==> src/rtl/sfr_file_if.sv <==
// Read/write bus between the SFR input selection mux and the SFR file.
// The master drives strobes, addresses and write data; the slave returns registered read data.
interface sfr_file_if #(
    parameter int DATA_WIDTH = 8,
    parameter int ADDR_WIDTH = 3
);
    logic                  wr_en;
    logic [ADDR_WIDTH-1:0] wr_addr;
    logic [DATA_WIDTH-1:0] sfr_data_input;
    logic                  rd_en;
    logic [ADDR_WIDTH-1:0] rd_addr;
    logic [DATA_WIDTH-1:0] rd_data;
    logic                  rd_valid;

    modport master (
        output wr_en, wr_addr, sfr_data_input, rd_en, rd_addr,
        input  rd_data, rd_valid
    );

    modport slave (
        input  wr_en, wr_addr, sfr_data_input, rd_en, rd_addr,
        output rd_data, rd_valid
    );
endinterface

==> src/rtl/sfr_file.sv <==
// SFR file: STATUS, SP, prescaled timer and general-purpose registers with registered reads.
// Optional STATUS/SP context shadows are built when SFR_SHADOW_EN is defined.
module sfr_file #(
    parameter int                    DATA_WIDTH = 8,
    parameter int                    ADDR_WIDTH = 3,
    parameter logic [DATA_WIDTH-1:0] SP_RESET   = 8'hFF
) (
    input  logic                  clock,
    input  logic                  reset_n,
    sfr_file_if.slave             bus,
    input  logic                  flag_we,
    input  logic [3:0]            flag_in,
    input  logic                  sp_push,
    input  logic                  sp_pop,
    output logic [DATA_WIDTH-1:0] sp_out,
    input  logic                  ctx_save,
    input  logic                  ctx_restore,
    output logic                  tmr_irq
);
    typedef logic [DATA_WIDTH-1:0] word_t;

    localparam int                    NUM_REGS  = 1 << ADDR_WIDTH;
    localparam logic [ADDR_WIDTH-1:0] A_STATUS  = ADDR_WIDTH'(0);
    localparam logic [ADDR_WIDTH-1:0] A_SP      = ADDR_WIDTH'(1);
    localparam logic [ADDR_WIDTH-1:0] A_TCNT    = ADDR_WIDTH'(2);
    localparam logic [ADDR_WIDTH-1:0] A_TCTRL   = ADDR_WIDTH'(3);
    localparam logic [ADDR_WIDTH-1:0] A_GP0     = ADDR_WIDTH'(4);
    localparam word_t                 RSVD_MASK = word_t'(8'h8F);

    word_t      status_q, sp_q, tcnt_q, tctrl_q;
    word_t      status_d, sp_d, tcnt_d, tctrl_d;
    word_t      gp_q [4:NUM_REGS-1];
    logic [7:0] presc_q, presc_d, tick_at;
    word_t      wr_word, rd_word, rd_data_q;
    logic       rd_valid_q, tmr_irq_q;
    logic       wr_status, wr_sp, wr_tcnt, wr_tctrl, tick, tov_set;

`ifdef SFR_SHADOW_EN
    word_t sh_status_q, sh_sp_q;
`else
    logic  unused_ctx;
    assign unused_ctx = ctx_save | ctx_restore;
`endif

    // NOTE: every variable assigned in always_comb gets a default first, so no path infers a latch.
    always_comb begin
        wr_status = bus.wr_en && (bus.wr_addr == A_STATUS);
        wr_sp     = bus.wr_en && (bus.wr_addr == A_SP);
        wr_tcnt   = bus.wr_en && (bus.wr_addr == A_TCNT);
        wr_tctrl  = bus.wr_en && (bus.wr_addr == A_TCTRL);
        wr_word   = bus.sfr_data_input;
        if (bus.wr_addr == A_STATUS || bus.wr_addr == A_TCTRL)
            wr_word = bus.sfr_data_input & RSVD_MASK;
    end

    // Prescaler wraps at 2^PS-1; a software TMR_CNT write swallows a coincident tick.
    always_comb begin
        tick_at = (8'd1 << tctrl_q[3:1]) - 8'd1;
        tick    = tctrl_q[0] && (presc_q == tick_at);
        tov_set = tick && !wr_tcnt && (tcnt_q == '1);
        presc_d = presc_q;
        if (wr_tctrl)
            presc_d = '0;
        else if (tctrl_q[0])
            presc_d = tick ? 8'd0 : presc_q + 8'd1;
        tcnt_d = tcnt_q;
        if (wr_tcnt)
            tcnt_d = wr_word;
        else if (tick)
            tcnt_d = tcnt_q + word_t'(1);
        tctrl_d = wr_tctrl ? wr_word : tctrl_q;
    end

    // Priority, lowest first: hardware update, software write, context restore, TOV set.
    always_comb begin
        status_d = status_q;
        if (flag_we)
            status_d[3:0] = flag_in;
        if (wr_status)
            status_d = wr_word;
        case ({sp_push, sp_pop})
            2'b10:   sp_d = sp_q - word_t'(1);
            2'b01:   sp_d = sp_q + word_t'(1);
            default: sp_d = sp_q;
        endcase
        if (wr_sp)
            sp_d = wr_word;
`ifdef SFR_SHADOW_EN
        if (ctx_restore) begin
            status_d = sh_status_q;
            sp_d     = sh_sp_q;
        end
`endif
        if (tov_set)
            status_d[7] = 1'b1;
    end

    always_comb begin
        case (bus.rd_addr)
            A_STATUS: rd_word = status_q;
            A_SP:     rd_word = sp_q;
            A_TCNT:   rd_word = tcnt_q;
            A_TCTRL:  rd_word = tctrl_q;
            default:  rd_word = gp_q[bus.rd_addr];
        endcase
        if (bus.wr_en && (bus.wr_addr == bus.rd_addr))
            rd_word = wr_word;
    end

    // NOTE: sequential state uses non-blocking assignments so every register samples pre-edge values.
    always_ff @(posedge clock or negedge reset_n) begin
        if (!reset_n) begin
            status_q   <= '0;
            sp_q       <= SP_RESET;
            tcnt_q     <= '0;
            tctrl_q    <= '0;
            presc_q    <= '0;
            rd_data_q  <= '0;
            rd_valid_q <= 1'b0;
            tmr_irq_q  <= 1'b0;
        end else begin
            status_q   <= status_d;
            sp_q       <= sp_d;
            tcnt_q     <= tcnt_d;
            tctrl_q    <= tctrl_d;
            presc_q    <= presc_d;
            rd_valid_q <= bus.rd_en;
            if (bus.rd_en)
                rd_data_q <= rd_word;
            tmr_irq_q  <= status_d[7] & tctrl_d[7];
        end
    end

    // NOTE: the general-purpose array is small and architecturally reset to zero, so it is reset here.
    always_ff @(posedge clock or negedge reset_n) begin
        if (!reset_n) begin
            for (int i = 4; i < NUM_REGS; i++)
                gp_q[i] <= '0;
        end else if (bus.wr_en && (bus.wr_addr >= A_GP0)) begin
            gp_q[bus.wr_addr] <= bus.sfr_data_input;
        end
    end

`ifdef SFR_SHADOW_EN
    always_ff @(posedge clock or negedge reset_n) begin
        if (!reset_n) begin
            sh_status_q <= '0;
            sh_sp_q     <= '0;
        end else if (ctx_save && !ctx_restore) begin
            sh_status_q <= status_q;
            sh_sp_q     <= sp_q;
        end
    end
`endif

    assign bus.rd_data  = rd_data_q;
    assign bus.rd_valid = rd_valid_q;
    assign sp_out       = sp_q;
    assign tmr_irq      = tmr_irq_q;
endmodule

==> src/flat_wrapper.sv <==
// flat-port wrapper written by rule: the top's interface ports become plain ports
module sfr_file_flat 
#(
    parameter int                    DATA_WIDTH = 8,
    parameter int                    ADDR_WIDTH = 3,
    parameter logic [DATA_WIDTH-1:0] SP_RESET   = 8'hFF
)
  (clock, reset_n, flag_we, flag_in, sp_push, sp_pop, sp_out, ctx_save, ctx_restore, tmr_irq, bus_wr_en, bus_wr_addr, bus_sfr_data_input, bus_rd_en, bus_rd_addr, bus_rd_data, bus_rd_valid);
  sfr_file_if #(.DATA_WIDTH(DATA_WIDTH), .ADDR_WIDTH(ADDR_WIDTH)) bus_i ();
  input  logic clock;
  input  logic reset_n;
  input  logic flag_we;
  input  logic [3:0] flag_in;
  input  logic sp_push;
  input  logic sp_pop;
  output logic [DATA_WIDTH-1:0] sp_out;
  input  logic ctx_save;
  input  logic ctx_restore;
  output logic tmr_irq;
  input wire logic [$bits(bus_i.wr_en)-1:0] bus_wr_en;
  input wire logic [$bits(bus_i.wr_addr)-1:0] bus_wr_addr;
  input wire logic [$bits(bus_i.sfr_data_input)-1:0] bus_sfr_data_input;
  input wire logic [$bits(bus_i.rd_en)-1:0] bus_rd_en;
  input wire logic [$bits(bus_i.rd_addr)-1:0] bus_rd_addr;
  output wire logic [$bits(bus_i.rd_data)-1:0] bus_rd_data;
  output wire logic [$bits(bus_i.rd_valid)-1:0] bus_rd_valid;
  assign bus_i.wr_en = bus_wr_en;
  assign bus_i.wr_addr = bus_wr_addr;
  assign bus_i.sfr_data_input = bus_sfr_data_input;
  assign bus_i.rd_en = bus_rd_en;
  assign bus_i.rd_addr = bus_rd_addr;
  assign bus_rd_data = bus_i.rd_data;
  assign bus_rd_valid = bus_i.rd_valid;
  sfr_file #(.DATA_WIDTH(DATA_WIDTH), .ADDR_WIDTH(ADDR_WIDTH), .SP_RESET(SP_RESET)) u_core (.clock(clock), .reset_n(reset_n), .bus(bus_i), .flag_we(flag_we), .flag_in(flag_in), .sp_push(sp_push), .sp_pop(sp_pop), .sp_out(sp_out), .ctx_save(ctx_save), .ctx_restore(ctx_restore), .tmr_irq(tmr_irq));
endmodule
==> config.mk <==
export PLATFORM = asap7
export DESIGN_NAME = sfr_file_flat
export DESIGN_NICKNAME = d
export VERILOG_FILES = /design/src/rtl/sfr_file_if.sv /design/src/rtl/sfr_file.sv /design/src/flat_wrapper.sv
export SDC_FILE = /design/constraint.sdc
export NUM_CORES = 1
export LEC_CHECK = 0
export ABC_AREA = 1
export BUFFER_PORTS_ARGS = -buffer_cell BUFx2_ASAP7_75t_R
export CORE_MARGIN = 1
export CORE_UTILIZATION = 50
export CORNER = WC
export DETAILED_ROUTE_END_ITERATION = 7
export PLACE_DENSITY_LB_ADDON = 0.15
export SYNTH_ARGS = -nofsm -noshare
export SYNTH_HDL_FRONTEND = slang
export SYNTH_SLANG_ARGS = --single-unit
==> constraint.sdc <==
# times in ps, capacitances in fF
create_clock -name clock -period 830 [get_ports clock]
set_clock_uncertainty 5 [all_clocks]
set_input_delay 83 -clock clock [delete_from_list [all_inputs] [get_ports clock]]
set_output_delay 83 -clock clock [all_outputs]
set_load 0.5 [all_outputs]
; After elaboration in Yosys (flattened, before gate mapping)
; Cells that the tools add are included.
[totals]
regBits = 82
output_inout_bits = 18
wordCells = 77
[op_classes]
add_sub_neg = 5
order_cmp = 4
n_eq_ne = 11
shifts = 1
muxes = 20
n_bitwise = 3
reduce_logical = 18
[ops]
columns = cell, n
row1 = $mux 8, 12
row2 = $bwmux 32, 1
row3 = $pmux 8 s4, 1
row4 = $add 8x1->8 const B, 3
row5 = $bmux 8 s3, 1
row6 = $demux 8 s3, 1
row7 = $pmux 8 s2, 1
row8 = $sub 8x1->8 const B, 2
row9 = $eq 3x2->1 const B, 4
row10 = $logic_and 1x1->1, 10
row11 = $eq 8x8->1, 1
row12 = $eq 8x8->1 const B, 1
row13 = $ge 4x4->1 const B, 2
row14 = $not 3->4, 2
row15 = $shl 1x3->8 const A, 1
row16 = $mux 7, 1
row17 = $eq 3x1->1 const B, 2
row18 = $logic_not 3->1, 2
row19 = $reduce_bool 2->1, 3
row20 = $lt 4x1->1 const B, 1
row21 = $mux 4, 1
row22 = $eq 3x3->1, 1
row23 = $ge 3x3->1 const B, 1
row24 = $reduce_bool 3->1, 1
row25 = 6 further kinds, 6

; Logic depth before layout (Yosys ltp)
; Gate-level depths: netlist of run 1.
[depth]
ltp_word = 8
mapped_depth = 11
mapped_depth_nobuf = 10

; Worst setup path before layout of run 1
; Ideal clock, no wire load.
[synth_path]
path_kind = reg2reg
start = register u_core.tctrl_q[2]
end = register u_core.tcnt_q[5]
setup_time_ps = 36.6
t_arrival_ps = 390.5
setup_slack_ps = 397.9
path_stages_with_launch = 10
path_buffers = 1
period_less_slack_ps = 432.1
path_cell_list = DFFASRHQNx1 > INVx2 > NAND2x2 > AO21x1 > NAND3x1 > AOI21x1 > AOI21x1 > BUFx12f > NAND2x2 > OAI21x1
[synth_via]
elab_chain_len = 5
[synth_rtl]
columns = item, line_no
row1 = from (decl), sfr_file.sv:30  ; word_t status_q, sp_q, tcnt_q, tctrl_q;
row2 = from (signal assigned), sfr_file.sv:125  ; tctrl_q <= tctrl_d;
row3 = $shl 1x3->8, sfr_file.sv:58  ; tick_at = (8'd1 << tctrl_q[3:1]) - 8'd1;
row4 = $sub 8x1->8, sfr_file.sv:58
row5 = $eq 8x8->1, sfr_file.sv:59  ; tick = tctrl_q[0] && (presc_q == tick_at);
row6 = $logic_and 1x1->1, sfr_file.sv:59
row7 = $reduce_bool 2->1 (no source line), n/a
row8 = to (signal assigned), sfr_file.sv:124  ; tcnt_q <= tcnt_d;
row9 = to (decl), sfr_file.sv:30
; Every way passes these cells.
; A chain may end at the register's enable or synchronous reset.

; Final worst setup path of run 1
[layout_path]
start = register u_core.tctrl_q[1]
end = register u_core.tcnt_q[4]
; The elaborated chain is that of the path after synthesis.

==> summary.txt, run 1 <==
Die
  – Core area: around 150 µm²
  – IO Pins: 45
  – Starting density of the core: 0.514
  – Die area: 209 µm²
  – Height of the die: 14.5 µm
  – Rows: 45
  – Width of the die: 14.5 µm

Clocking
  – Clock transition at path regs: 43 ps
  – Root buffer cell: BUFx4
  – CTS H-tree depth: 3
  – CTS tree: done
  – Postcts setup bufs: 0
  – Maximum root-to-sink buffer count: 2
  – Clock sinks: 82
  – Cts repair resizes: 0
  – CTS Buf Count: 9
  – Clk Latency, worst-skew pair: 97 ps
  – Hold buffers post-CTS: 0

Worst setup path
  – CP peak stage delay: 134 ps
  – Crit path cell chain: INVx2, NAND2x2, AO21x1, NAND3x1, AOI21x1, AOI21x1, BUFx2, NAND2x2, OAI21x1
  – Setup crit end kind: flip-flop
  – Delay-heaviest family, CP: compound AO/OA/AOI/OAI gates
  – Crit path kind: flip-flop to flip-flop
  – Startpoint types: flip-flop
  – CP max FO: 11
  – Worst R2R Setup Slack: 285 ps
  – CP Data Arrival Time: 607 ps
  – Req. time, crit path: just under 900 ps
  – Buf/Inv on CP: 2
  – CP max stage cell: DFFASRHQNx1

Drt
  – Via count: 5479
  – DR pass1 iterations: 4
  – Residual DRC: 0
  – Final wirelength: 1600 µm
  – Vias per inst: 6.82
  – DRT iter0 DRCs: 117
  – WL per Instance: 1.99 µm
  – Routed Antenna Nets: 0

Finish
  – Area of the multi-input gates: 39.7 µm²
  – Synthesis-to-layout area growth: 12.1%
  – ANT cells: 0
  – Final Instance Count excl. Fillers: around 800
  – Sequential cell area: 31.1 µm²
  – Final #Nets: around 740
  – Layout cell share with drive strength beyond 1: 0.212
  – FILL cells: between 800 and 900

Place
  – Routability cong.: 0.595
  – IO buf count: 42
  – HPWL after DPL: 1200 µm
  – Placed Instances: 786

GRT
  – GRT overflow: 0
  – GRT Total Usage: 0.0976
  – Largest net degree at the start of global routing: 59
  – First-pass GRT wire length: 2590 µm
  – Vias in the first global route: slightly above 5k

Outcome
  – Run status: finished clean

Timing
  – Total negative setup slack: 0 ps
  – Fin crit period: 545 ps
  – RSZ-0062 raised after global routing: false
  – Final Hold Vio Count: 0
  – Relative slew slack: 0.282
  – Fmax achieved: 1830 MHz
  – Final Max Tran Viols: 0
  – Post-route clock period utilization: 0.657
  – Slew @ Worst Pin: around 230 ps
  – # setup viols final: 0

Min path
  – Hold crit path type: input port to asynchronous set/reset pin

Power
  – Total Power: 0.345 mW
  – Leakage: ~750 nW
  – Max VDD drop: 0.00127 V
  – Power Density: 3970 nW/µm²

Yosys
  – Flops & latches, synth: 82
  – Area leader, netlist: DFFASRHQNx1
  – Top-area cell type share of the netlist area: 0.401
  – Post-synth cell types: 38
  – Mapped Avg Cell Area: 0.131 µm²
  – Synthesized area: 77.6 µm²
  – Post-synthesis cell count: 592
  – Ys flop type: DFFASRHQNx1
  – Dominant cells by area after synthesis: DFFASRHQNx1, NOR2x1, AO21x1
  – Synth async-reset ratio: 1.00
  – Sequential-to-total area share from yosys stat: 0.401
  – YS warnings: 1

Job
  – Maxcap violations: 0
==> layout make-up <==
class                           instances  area share
Multi-Input combinational cell        387       0.456
Sequential cell                        82       0.357
Inverter                              101      0.0538
Tie cell                               82      0.0412
Timing Repair Buffer                   45      0.0380
Tap cell                               90      0.0302
Clock buffer                           10      0.0129
Clock inverter                          6      0.0104
==> worst reg2reg max path: cells and delay by family, from the launching register on <==
family,cells,stage delay [ps]
AO/OA/AOI/OAI,4,183
flip-flops,1,134
AND/OR/NAND/NOR,3,70
buffers and inverters,2,123
==> placed cells by master, fill, tap and decap left out, drive strengths merged <==
| cell type | synthesis | final |
|---|---|---|
| MAJ | 1 | 1 |
| OA211 | 1 | 1 |
| NOR2 | 85 | 85 |
| BUF | 21 | 55 |
| NAND2 | 50 | 50 |
| DFFASRHQN | 82 | 82 |
| OR4 | 4 | 4 |
| NAND3 | 4 | 4 |
| XNOR2 | 2 | 2 |
| AOI21 | 22 | 22 |
| AO221 | 6 | 6 |
| XOR2 | 10 | 10 |
| OA21 | 27 | 27 |
| OR3 | 11 | 11 |
| OAI21 | 33 | 33 |
| TIEHI | 1 | 82 |
| NOR3 | 1 | 1 |
| OAI22 | 3 | 3 |
| CKINVDC | 0 | 1 |
| AND4 | 1 | 1 |
| AND3 | 23 | 23 |
| INV | 101 | 106 |
| AOI221 | 2 | 2 |
| AND2 | 20 | 20 |
| AO22 | 14 | 14 |
| AO21 | 64 | 64 |
| AOI22 | 3 | 3 |
==> cell families (layout without fill, tap and decap cells) <==
logic type / count (synthesis) / in the layout / synth area share
AO/OA/AOI/OAI: 175 / 175 / 0.244
flip-flops: 82 / 82 / 0.401
buffers and inverters: 122 / 162 / 0.0872
adder cells (fa/ha/maj): 1 / 1 / 0.00169
AND/OR/NAND/NOR: 199 / 199 / 0.242
other: 1 / 82 / 0.000564
XOR/XNOR: 12 / 12 / 0.0248
==> sequential cells by signal, summed over array words and instances, names as in the netlist <==
signal               cells
u_core.bus.rd_data       8
u_core.tmr_irq           1
u_core.tctrl_q           8
u_core.status_q          8
u_core.gp_q             32
u_core.tcnt_q            8
u_core.sp_out            8
u_core.bus.rd_valid      1
u_core.presc_q           8
==> power by group <==
group / switching, mW / internal (mW)
Clock: 0.0366 / 0.0236
Combinational: 0.0831 / 0.0728
Sequential: 0.0202 / 0.108
Total: 0.140 / 0.205
==> metrics by stage <==
| step | hold slack (ps) | utilization | setup slack, ps | area, µm² |
|---|---|---|---|---|
| final | 15.6 | 0.577 | 285 | 87.0 |
| after global placement | 78.8 | 0.563 | 299 | 84.9 |
| after detailed placement | 79.2 | 0.563 | 292 | 84.9 |
| after global routing | 11.0 | 0.577 | 263 | 87.0 |
| after floorplan | 35.2 | - | 398 | 81.1 |
| after CTS | 2.22 | 0.576 | 284 | 86.9 |
==> routing by layer <==
layer | global-route usage | routed length, µm | vias up
M7 | 0 | 0 | -
M1 | - | - | 2068
M5 | 0.0267 | 36 | 2
M4 | 0.0224 | 151 | 29
M3 | 0.193 | 775 | 300
M6 | 0 | 3 | 0
M2 | 0.236 | 634 | 3080
==> cell usage after synthesis (all sizes together), types with 4 or more instances <==
cell	count
AND2	20
AND3	23
AO21	64
AO22	14
AO221	6
AOI21	22
BUF	21
DFFASRHQN	82
INV	101
NAND2	50
NAND3	4
NOR2	85
OA21	27
OAI21	33
OR3	11
OR4	4
XOR2	10
==> path summary, 6_finish.rpt <==
path,startpoint,end,depth (start not counted)
setup / recovery,u_core.tctrl_q[1],u_core.tcnt_q[4],9
hold / removal,reset_n,u_core.presc_q[3],1
setup reg to reg,u_core.tctrl_q[1],u_core.tcnt_q[4],9
hold reg to reg,u_core.bus.rd_data[0],u_core.bus.rd_data[0],1
max in group asynchronous,reset_n,u_core.gp_q[20],2
min in group clock,bus_sfr_data_input[3],u_core.tctrl_q[3],2
(Power assumes the default switching activity.)
==> run 2, diff against run 1 <==
Clock period 830 ps to 560 ps, I/O delays scaled along.
==> run 2 against run 1 <==
The run now ends with hold timing unresolved; setup slack got worse by 190 ps; design area up 1.2%; sequential share of layout area is 0.42 points lower; non-clock buffer count rose by 13; worst hold slack got worse by 16 ps; via count up 0.37%; combinational power increased by 49%; cell count is 1.6% higher; fmax rose by 17%; register-to-register slack lost 190 ps; critical path type unchanged; largest power group unchanged.
==> summary.txt, run 2 (synthesized netlist as in run 1, its figures left out) <==
Outcome
  – Run status: finished with violations
  – Failing checks: hold timing

Timing
  – Slew @ Worst Pin: 231 ps (+1.05 ps)
  – # setup viols final: 0 (unchanged)
  – Total negative setup slack: 0 ps (unchanged)
  – Fin crit period: 466 ps (-78.8 ps)
  – Fmax achieved: 2140 MHz (+17%)
  – Hold Slack: -0.283 ps (-15.9 ps)
  – RSZ-0062 raised after global routing: false
  – Final Hold Vio Count: 1 (+1)
  – Post-route clock period utilization: 0.833 (+0.176)
  – Final Max Tran Viols: 0 (unchanged)
  – Relative slew slack: 0.279 (-0.00327)

Worst setup path
  – CP Data Arrival Time: 524 ps (-83 ps)
  – Crit path kind: flip-flop to flip-flop
  – R2r endpoint: u_core.tcnt_q[2]
  – CP peak stage delay: 133 ps (about the same)
  – Worst R2R Setup Slack: 94 ps (-191 ps)
  – Delay-heaviest family, CP: flip-flops
  – CP max stage cell: DFFASRHQNx1
  – Req. time, crit path: 618 ps (-274 ps)
  – Startpoint types: flip-flop
  – Most common cell on crit path: AOI21x1
  – Crit path cell chain: INVx2, NAND2x2, AO21x1, NAND3x1, AOI21x1, AOI21x1, BUFx3, NAND2x1, OAI21x1
  – Buf/Inv on CP: 2 (unchanged)
  – Crit path from: u_core.tctrl_q[1]
  – WP depth: 9 (unchanged)
  – Reg2reg path depth: 9 (unchanged)
  – Crit path capture: u_core.tcnt_q[2]
  – Setup crit end kind: flip-flop
  – Worst R2R Start: u_core.tctrl_q[1]
  – CP max FO: 14 (+3)

Drt
  – Residual DRC: 0 (unchanged)
  – DRT iter0 DRCs: 139 (+19%)
  – Via count: 5499 (+0.37%)
  – Vias per inst: 6.74 (-1.2%)
  – DR pass1 iterations: 4 (unchanged)
  – Final wirelength: 1590 µm (-0.44%)
  – Routed Antenna Nets: 0 (unchanged)
  – WL per Instance: 1.95 µm (-2.0%)

Die
  – Height of the die: 14.5 µm (unchanged)
  – Die area: 209 µm² (unchanged)
  – Starting density of the core: 0.514 (unchanged)
  – Rows: 45 (unchanged)
  – Core area: 151 µm² (unchanged)
  – Width of the die: 14.5 µm (unchanged)
  – IO Pins: 45 (unchanged)

Clocking
  – Maximum root-to-sink buffer count: 2 (unchanged)
  – Postcts setup bufs: 0 (unchanged)
  – Root buffer cell: BUFx4
  – CTS H-tree depth: 3 (unchanged)
  – Hold buffers post-CTS: 8 (+8)
  – Cts repair resizes: 0 (unchanged)
  – Clock sinks: 82 (unchanged)
  – Clk Latency, worst-skew pair: 96 ps (about the same)
  – CTS tree: done
  – CTS Buf Count: 9 (unchanged)
  – Clock transition at path regs: 40 ps (-3 ps)

GRT
  – GRT Total Usage: 0.0966 (-0.00105)
  – Vias in the first global route: 4971 (-1.9%)
  – First-pass GRT wire length: 2550 µm (-1.7%)
  – GRT overflow: 0 (unchanged)
  – Largest net degree at the start of global routing: 48 (-19%)

Finish
  – Post-route cell area: 88.0 µm² (+1.2%)
  – Layout cell share with drive strength beyond 1: 0.226 (+0.0141)
  – Synthesis-to-layout area growth: 13.5%
  – FILL cells: 857 (+2.9%)
  – Final #Nets: 748 (+1.8%)
  – Commonest non-fill, non-tap cells in the layout: INVx1, DFFASRHQNx1, TIEHIx1
  – Largest register FFs: 32 (unchanged)
  – Commonest non-fill, non-tap cell in the layout: INVx1
  – ANT cells: 0 (unchanged)
  – Most flops, register: u_core.gp_q

Min path
  – Hold crit path type: input port to asynchronous set/reset pin

Place
  – IO buf count: 42 (unchanged)
  – HPWL after DPL: 1180 µm (-1.2%)
  – Routability cong.: 0.585 (-1.7%)
  – Placed cell areas: 85.1 µm² (+0.24%)

Power
  – Leakage: 763 nW (+2.0%)
  – Max VDD drop: 0.00165 V (+29%)
  – Power Density: 5830 nW/µm² (+47%)

Job
  – Maxcap violations: 0 (unchanged)
## run 2: cell types whose count changed in the layout (fill, tap and decap cells not counted)
cell | previous run | this run
BUFx8 | 0 | 2
BUFx5 | 0 | 1
INVx8 | 1 | 0
CKINVDCx6p67 | 1 | 0
CKINVDCx5p33 | 0 | 1
BUFx3 | 0 | 1
BUFx2 | 44 | 55
INVx4 | 2 | 1
INVx5 | 2 | 0
INVx3 | 2 | 4
## run 2: cell type report
| cell class | count | area, µm² | area share |
|---|---|---|---|
| clock buffers | 12 | 1.47 | 0.0167 |
| clock inverters | 4 | 0.583 | 0.00662 |
| inverters | 101 | 4.68 | 0.0532 |
| multi-input cells | 387 | 39.7 | 0.451 |
| flip-flops and latches | 82 | 31.1 | 0.353 |
| well taps | 90 | 2.62 | 0.0298 |
| tie cells | 82 | 3.59 | 0.0407 |
| repair buffers | 58 | 4.32 | 0.0490 |
## run 2: routing by layer
layer / GRT usage / up-vias / wire length [µm]
M2: 0.234 / 3061 / 638
M5: 0.0310 / 0 / 51
M4: 0.0213 / 41 / 146
M3: 0.187 / 303 / 756
M6: 0 / 0 / 0
M7: 0 / - / 0
M1: - / 2094 / -
## run 2: worst min path at each step
stage | from | to | cells after the start
detailed placement | u_core.bus.rd_data[6] | u_core.bus.rd_data[6] | 1
CTS | flag_in[1] | u_core.status_q[1] | 3
global route | flag_in[2] | u_core.status_q[2] | 3
global placement | u_core.bus.rd_data[6] | u_core.bus.rd_data[6] | 1
floorplan | reset_n | u_core.sp_out[0] | 0
finish | reset_n | u_core.presc_q[2] | 2
## run 2: through the flow
step                      cells  power (mW)  setup WS [ps]   util
after detailed placement    788       0.424           98.5  0.564
after CTS                   812       0.515           92.1  0.582
after floorplan             673       0.388            128      -
final                       816       0.513           93.6  0.583
after global placement      788       0.422            104  0.564
after global routing        816       0.534           73.3  0.583
## run 2: power breakdown
group	leakage, nW	total (mW)	switching [mW]	internal (mW)
clock network	31.8	0.0906	0.0494	0.0412
registers	190	0.190	0.0296	0.160
logic	541	0.232	0.123	0.109
==> run 3, diff against run 2 <==
Settings changed: ABC_AREA 1 to 0.
Clock period 560 ps to 450 ps, I/O delays scaled along.
==> run 3 against run 2 <==
Power grew 13%; register-to-register slack got worse by 97 ps; combinational power increased by 2%; largest power group is now sequential cells; the flow finishes with violations (hold timing, setup timing).
==> summary.txt, run 3 <==
Outcome
  – Run status: finished with violations
  – Failing checks: hold timing, setup timing

Worst setup path
  – CP Data Arrival Time: 514 ps (-10 ps)
  – Crit path kind: flip-flop to flip-flop
  – Startpoint types: flip-flop
  – Req. time, crit path: 511 ps (-107 ps)
  – Crit path cell chain: BUFx2, NAND2x1, AO21x1, AO22x1, OR5x1, OAI21x1, AND2x2
  – WP depth: 7 (-2)
  – CP max FO: 7 (-7)
  – Reg2reg path depth: 7 (-2)
  – CP max stage cell: DFFASRHQNx1
  – Setup crit end kind: flip-flop
  – CP peak stage delay: 111 ps (-23 ps)
  – Buf/Inv on CP: 1 (-1)
  – Delay-heaviest family, CP: simple AND/OR/NAND/NOR gates

Timing
  – Total negative setup slack: -6.82 ps (-6.82 ps)
  – Fin crit period: 453 ps (-13.0 ps)
  – Slew @ Worst Pin: 238 ps (+7.32 ps)
  – Hold Slack: -2.18 ps (-1.90 ps)
  – Relative slew slack: 0.256 (-0.0229)
  – Final Hold Vio Count: 2 (+1)
  – RSZ-0062 raised after global routing: true
  – # setup viols final: 4 (+4)
  – Fmax achieved: 2210 MHz (+2.9%)
  – Post-route clock period utilization: 1.01 (+0.175)
  – Final Max Tran Viols: 0 (unchanged)
  – Setup slack after layout: -3.39 ps (-97.0 ps)

Finish
  – Final #Nets: 694 (-7.2%)
  – Final Instance Count excl. Fillers: 758 (-7.1%)
  – Synthesis-to-layout area growth: 16.6%
  – ANT cells: 0 (unchanged)
  – Post-route cell area: 84.5 µm² (-4.0%)
  – Commonest non-fill, non-tap cell in the layout: BUFx2
  – Largest register FFs: 32 (unchanged)
  – Commonest non-fill, non-tap cells in the layout: BUFx2, DFFASRHQNx1, TIEHIx1
  – Layout cell share with drive strength beyond 1: 0.358 (+0.132)
  – Most flops, register: u_core.gp_q
  – FILL cells: 793 (-7.5%)

Yosys
  – Xor and xnor fraction of the mapped netlist area: 0.0332 (+0.00836)
  – Mapped Avg Cell Area: 0.141 µm² (+7.5%)
  – Post-synth cell types: 40 (+5.3%)
  – Largest family of logic cells by synthesized area: compound AO/OA/AOI/OAI gates
  – Area leader, netlist: DFFASRHQNx1
  – Top-area cell type share of the netlist area: 0.429 (+0.0279)
  – Sequential-to-total area share from yosys stat: 0.429 (+0.0279)
  – Most instantiated library cell after synthesis: DFFASRHQNx1
  – Top post-synthesis cells by count: DFFASRHQNx1, AO21x1, NOR2x1, INVx1, AND2x2
  – Simple logic cell fraction of the synthesized area: 0.232 (-0.0101)
  – Flops & latches, synth: 82 (unchanged)
  – Post-synthesis compound-gate area fraction: 0.238 (-0.00573)
  – YS warnings: 1 (unchanged)
  – Synthesized area: 72.5 µm² (-6.5%)
  – Post-synthesis cell count: 515 (-13%)
  – Post-synthesis adder-cell area fraction: 0 (-0.00169)
  – Ys flop type: DFFASRHQNx1
  – Synth async-reset ratio: 1.00 (unchanged)
  – Dominant cells by area after synthesis: DFFASRHQNx1, AO21x1, NOR2x1

Drt
  – M4 wire length: 143 µm (-2.1%)
  – Final wirelength: 1560 µm (-1.9%)
  – WL M2: 568 µm (-11%)
  – Residual DRC: 0 (unchanged)
  – WL per Instance: 2.06 µm (+5.6%)
  – DRT iter0 DRCs: 138 (-0.72%)
  – M3 routed WL: 808 µm (+6.9%)
  – Vias per inst: 7.05 (+4.7%)
  – Routed Antenna Nets: 0 (unchanged)
  – DR pass1 iterations: 4 (unchanged)
  – Via count: 5347 (-2.8%)

Die
  – Core area: 142 µm² (-5.6%)
  – Rows: 44 (-2.2%)
  – Starting density of the core: 0.509 (-0.00489)
  – Height of the die: 14.0 µm (-2.9%)
  – Width of the die: 14.0 µm (-2.9%)
  – IO Pins: 45 (unchanged)
  – Die area: 197 µm² (-5.6%)

Clocking
  – Clock transition at path regs: 37 ps (-3 ps)
  – CTS Buf Count: 9 (unchanged)
  – CTS H-tree depth: 3 (unchanged)
  – Maximum root-to-sink buffer count: 2 (unchanged)
  – Clk Latency, worst-skew pair: 94 ps (-2 ps)
  – Clock sinks: 82 (unchanged)
  – CTS tree: done
  – Root buffer cell: BUFx4

Power
  – Power Density: 6880 nW/µm² (+18%)
  – Sw Pwr: 0.199 mW (-1.3%)
  – Seq pwr share: 0.412 (+0.041)
  – Leakage: 757 nW (-0.71%)
  – Max VDD drop: 0.00183 V (+11%)
  – Switching portion of total power: 0.342 (-0.0510)
  – Int Pwr: 0.382 mW (+23%)
  – Clock share of power: 0.182 (+0.005)
  – Combinational power share: 0.406 (-0.047)

GRT
  – Grt M4 use: 0.0172 (-0.00411)
  – Grt peak-use layer: M2
  – GR Layer Usage M2: 0.231 (-0.00332)
  – M3 Use GR: 0.210 (+0.0229)
  – Vias in the first global route: 4748 (-4.5%)
  – GRT overflow: 0 (unchanged)
  – Largest net degree at the start of global routing: 57 (+19%)
  – First-pass GRT wire length: 2460 µm (-3.6%)
  – GRT Total Usage: 0.100 (+0.00356)

Place
  – Worst slack at placement: -11.4 ps (-110 ps)
  – Placed Instances: 729 (-7.5%)
  – Placed cell areas: 81.6 µm² (-4.1%)
  – HPWL after DPL: 1160 µm (-2.0%)
  – IO buf count: 42 (unchanged)
  – Routability cong.: 0.620 (+6.0%)

Min path
  – Hold crit path type: input port to asynchronous set/reset pin

Job
  – Maxcap violations: 0 (unchanged)
run 3: area by class of cell:
cell class / instances / area [µm²] / share of cell area
timing repair buffer: 94 / 7.10 / 0.0840
clock inverter: 1 / 0.0875 / 0.00103
sequential: 82 / 31.1 / 0.368
clock buffer: 13 / 1.57 / 0.0186
inverter: 47 / 2.10 / 0.0248
multi-input combinational: 351 / 36.5 / 0.431
tap: 88 / 2.57 / 0.0304
tie: 82 / 3.59 / 0.0424
run 3: cell families after synthesis:
family	after synthesis
flip-flops	82
other	1
AND/OR/NAND/NOR	181
AO/OA/AOI/OAI	155
buffers and inverters	81
XOR/XNOR	15
run 3: per-stage QoR:
step | power, mW | hold WS, ps | utilization
3_5_place_dp | 0.474 | 57.6 | 0.573
3_3_place_gp | 0.471 | 57.8 | 0.573
6_report | 0.582 | -2.18 | 0.594
2_1_floorplan | 0.421 | -2.84 | -
4_1_cts | 0.582 | 0.299 | 0.592
5_1_grt | 0.604 | 2.10 | 0.594
run 3: routing by layer:
| metal | vias to the layer above | part of all wire |
|---|---|---|
| M7 | - | 0 |
| M6 | 0 | 0 |
| M5 | 0 | 0.027 |
| M4 | 38 | 0.092 |
| M3 | 331 | 0.52 |
| M2 | 2981 | 0.36 |
| M1 | 1997 | - |
run 3: worst reg2reg max path: stages, from the launching register on:
cell         delay (ps)
DFFASRHQNx1         111
BUFx2                51
NAND2x1              16
AO21x1               38
AO22x1               66
OR5x1                82
OAI21x1              24
AND2x2               33
run 3: final timing paths:
check,slack [ps],to,start
max in group asynchronous,273,u_core.tctrl_q[7],reset_n
worst min-delay path,-2,u_core.gp_q[9],reset_n
worst max register to register,-3,u_core.tmr_irq,u_core.tctrl_q[2]
worst max-delay path,-3,u_core.tmr_irq,u_core.tctrl_q[2]
min in group clock,5,u_core.gp_q[10],bus_sfr_data_input[2]
worst min register to register,78,u_core.bus.rd_data[1],u_core.bus.rd_data[1]
run 3: power by group through the flow:
stage / sequential (mW) / clock (mW) / combinational (mW)
floorplan: 0.239 / 0 / 0.182
global placement: 0.244 / 0 / 0.227
detailed placement: 0.244 / 0 / 0.230
global route: 0.243 / 0.112 / 0.248
finish: 0.240 / 0.106 / 0.236
CTS: 0.240 / 0.107 / 0.235
run 3: what timing repair did:
| item | in CTS | in global routing |
|---|---|---|
| setup endpoints to repair | 13 | 8 |
| hold buffers | 8 | 2 |
| gates resized for setup | 0 | 0 |
| endpoints found under the hold margin | 69 | 5 |
| setup buffers | 4 | 1 |
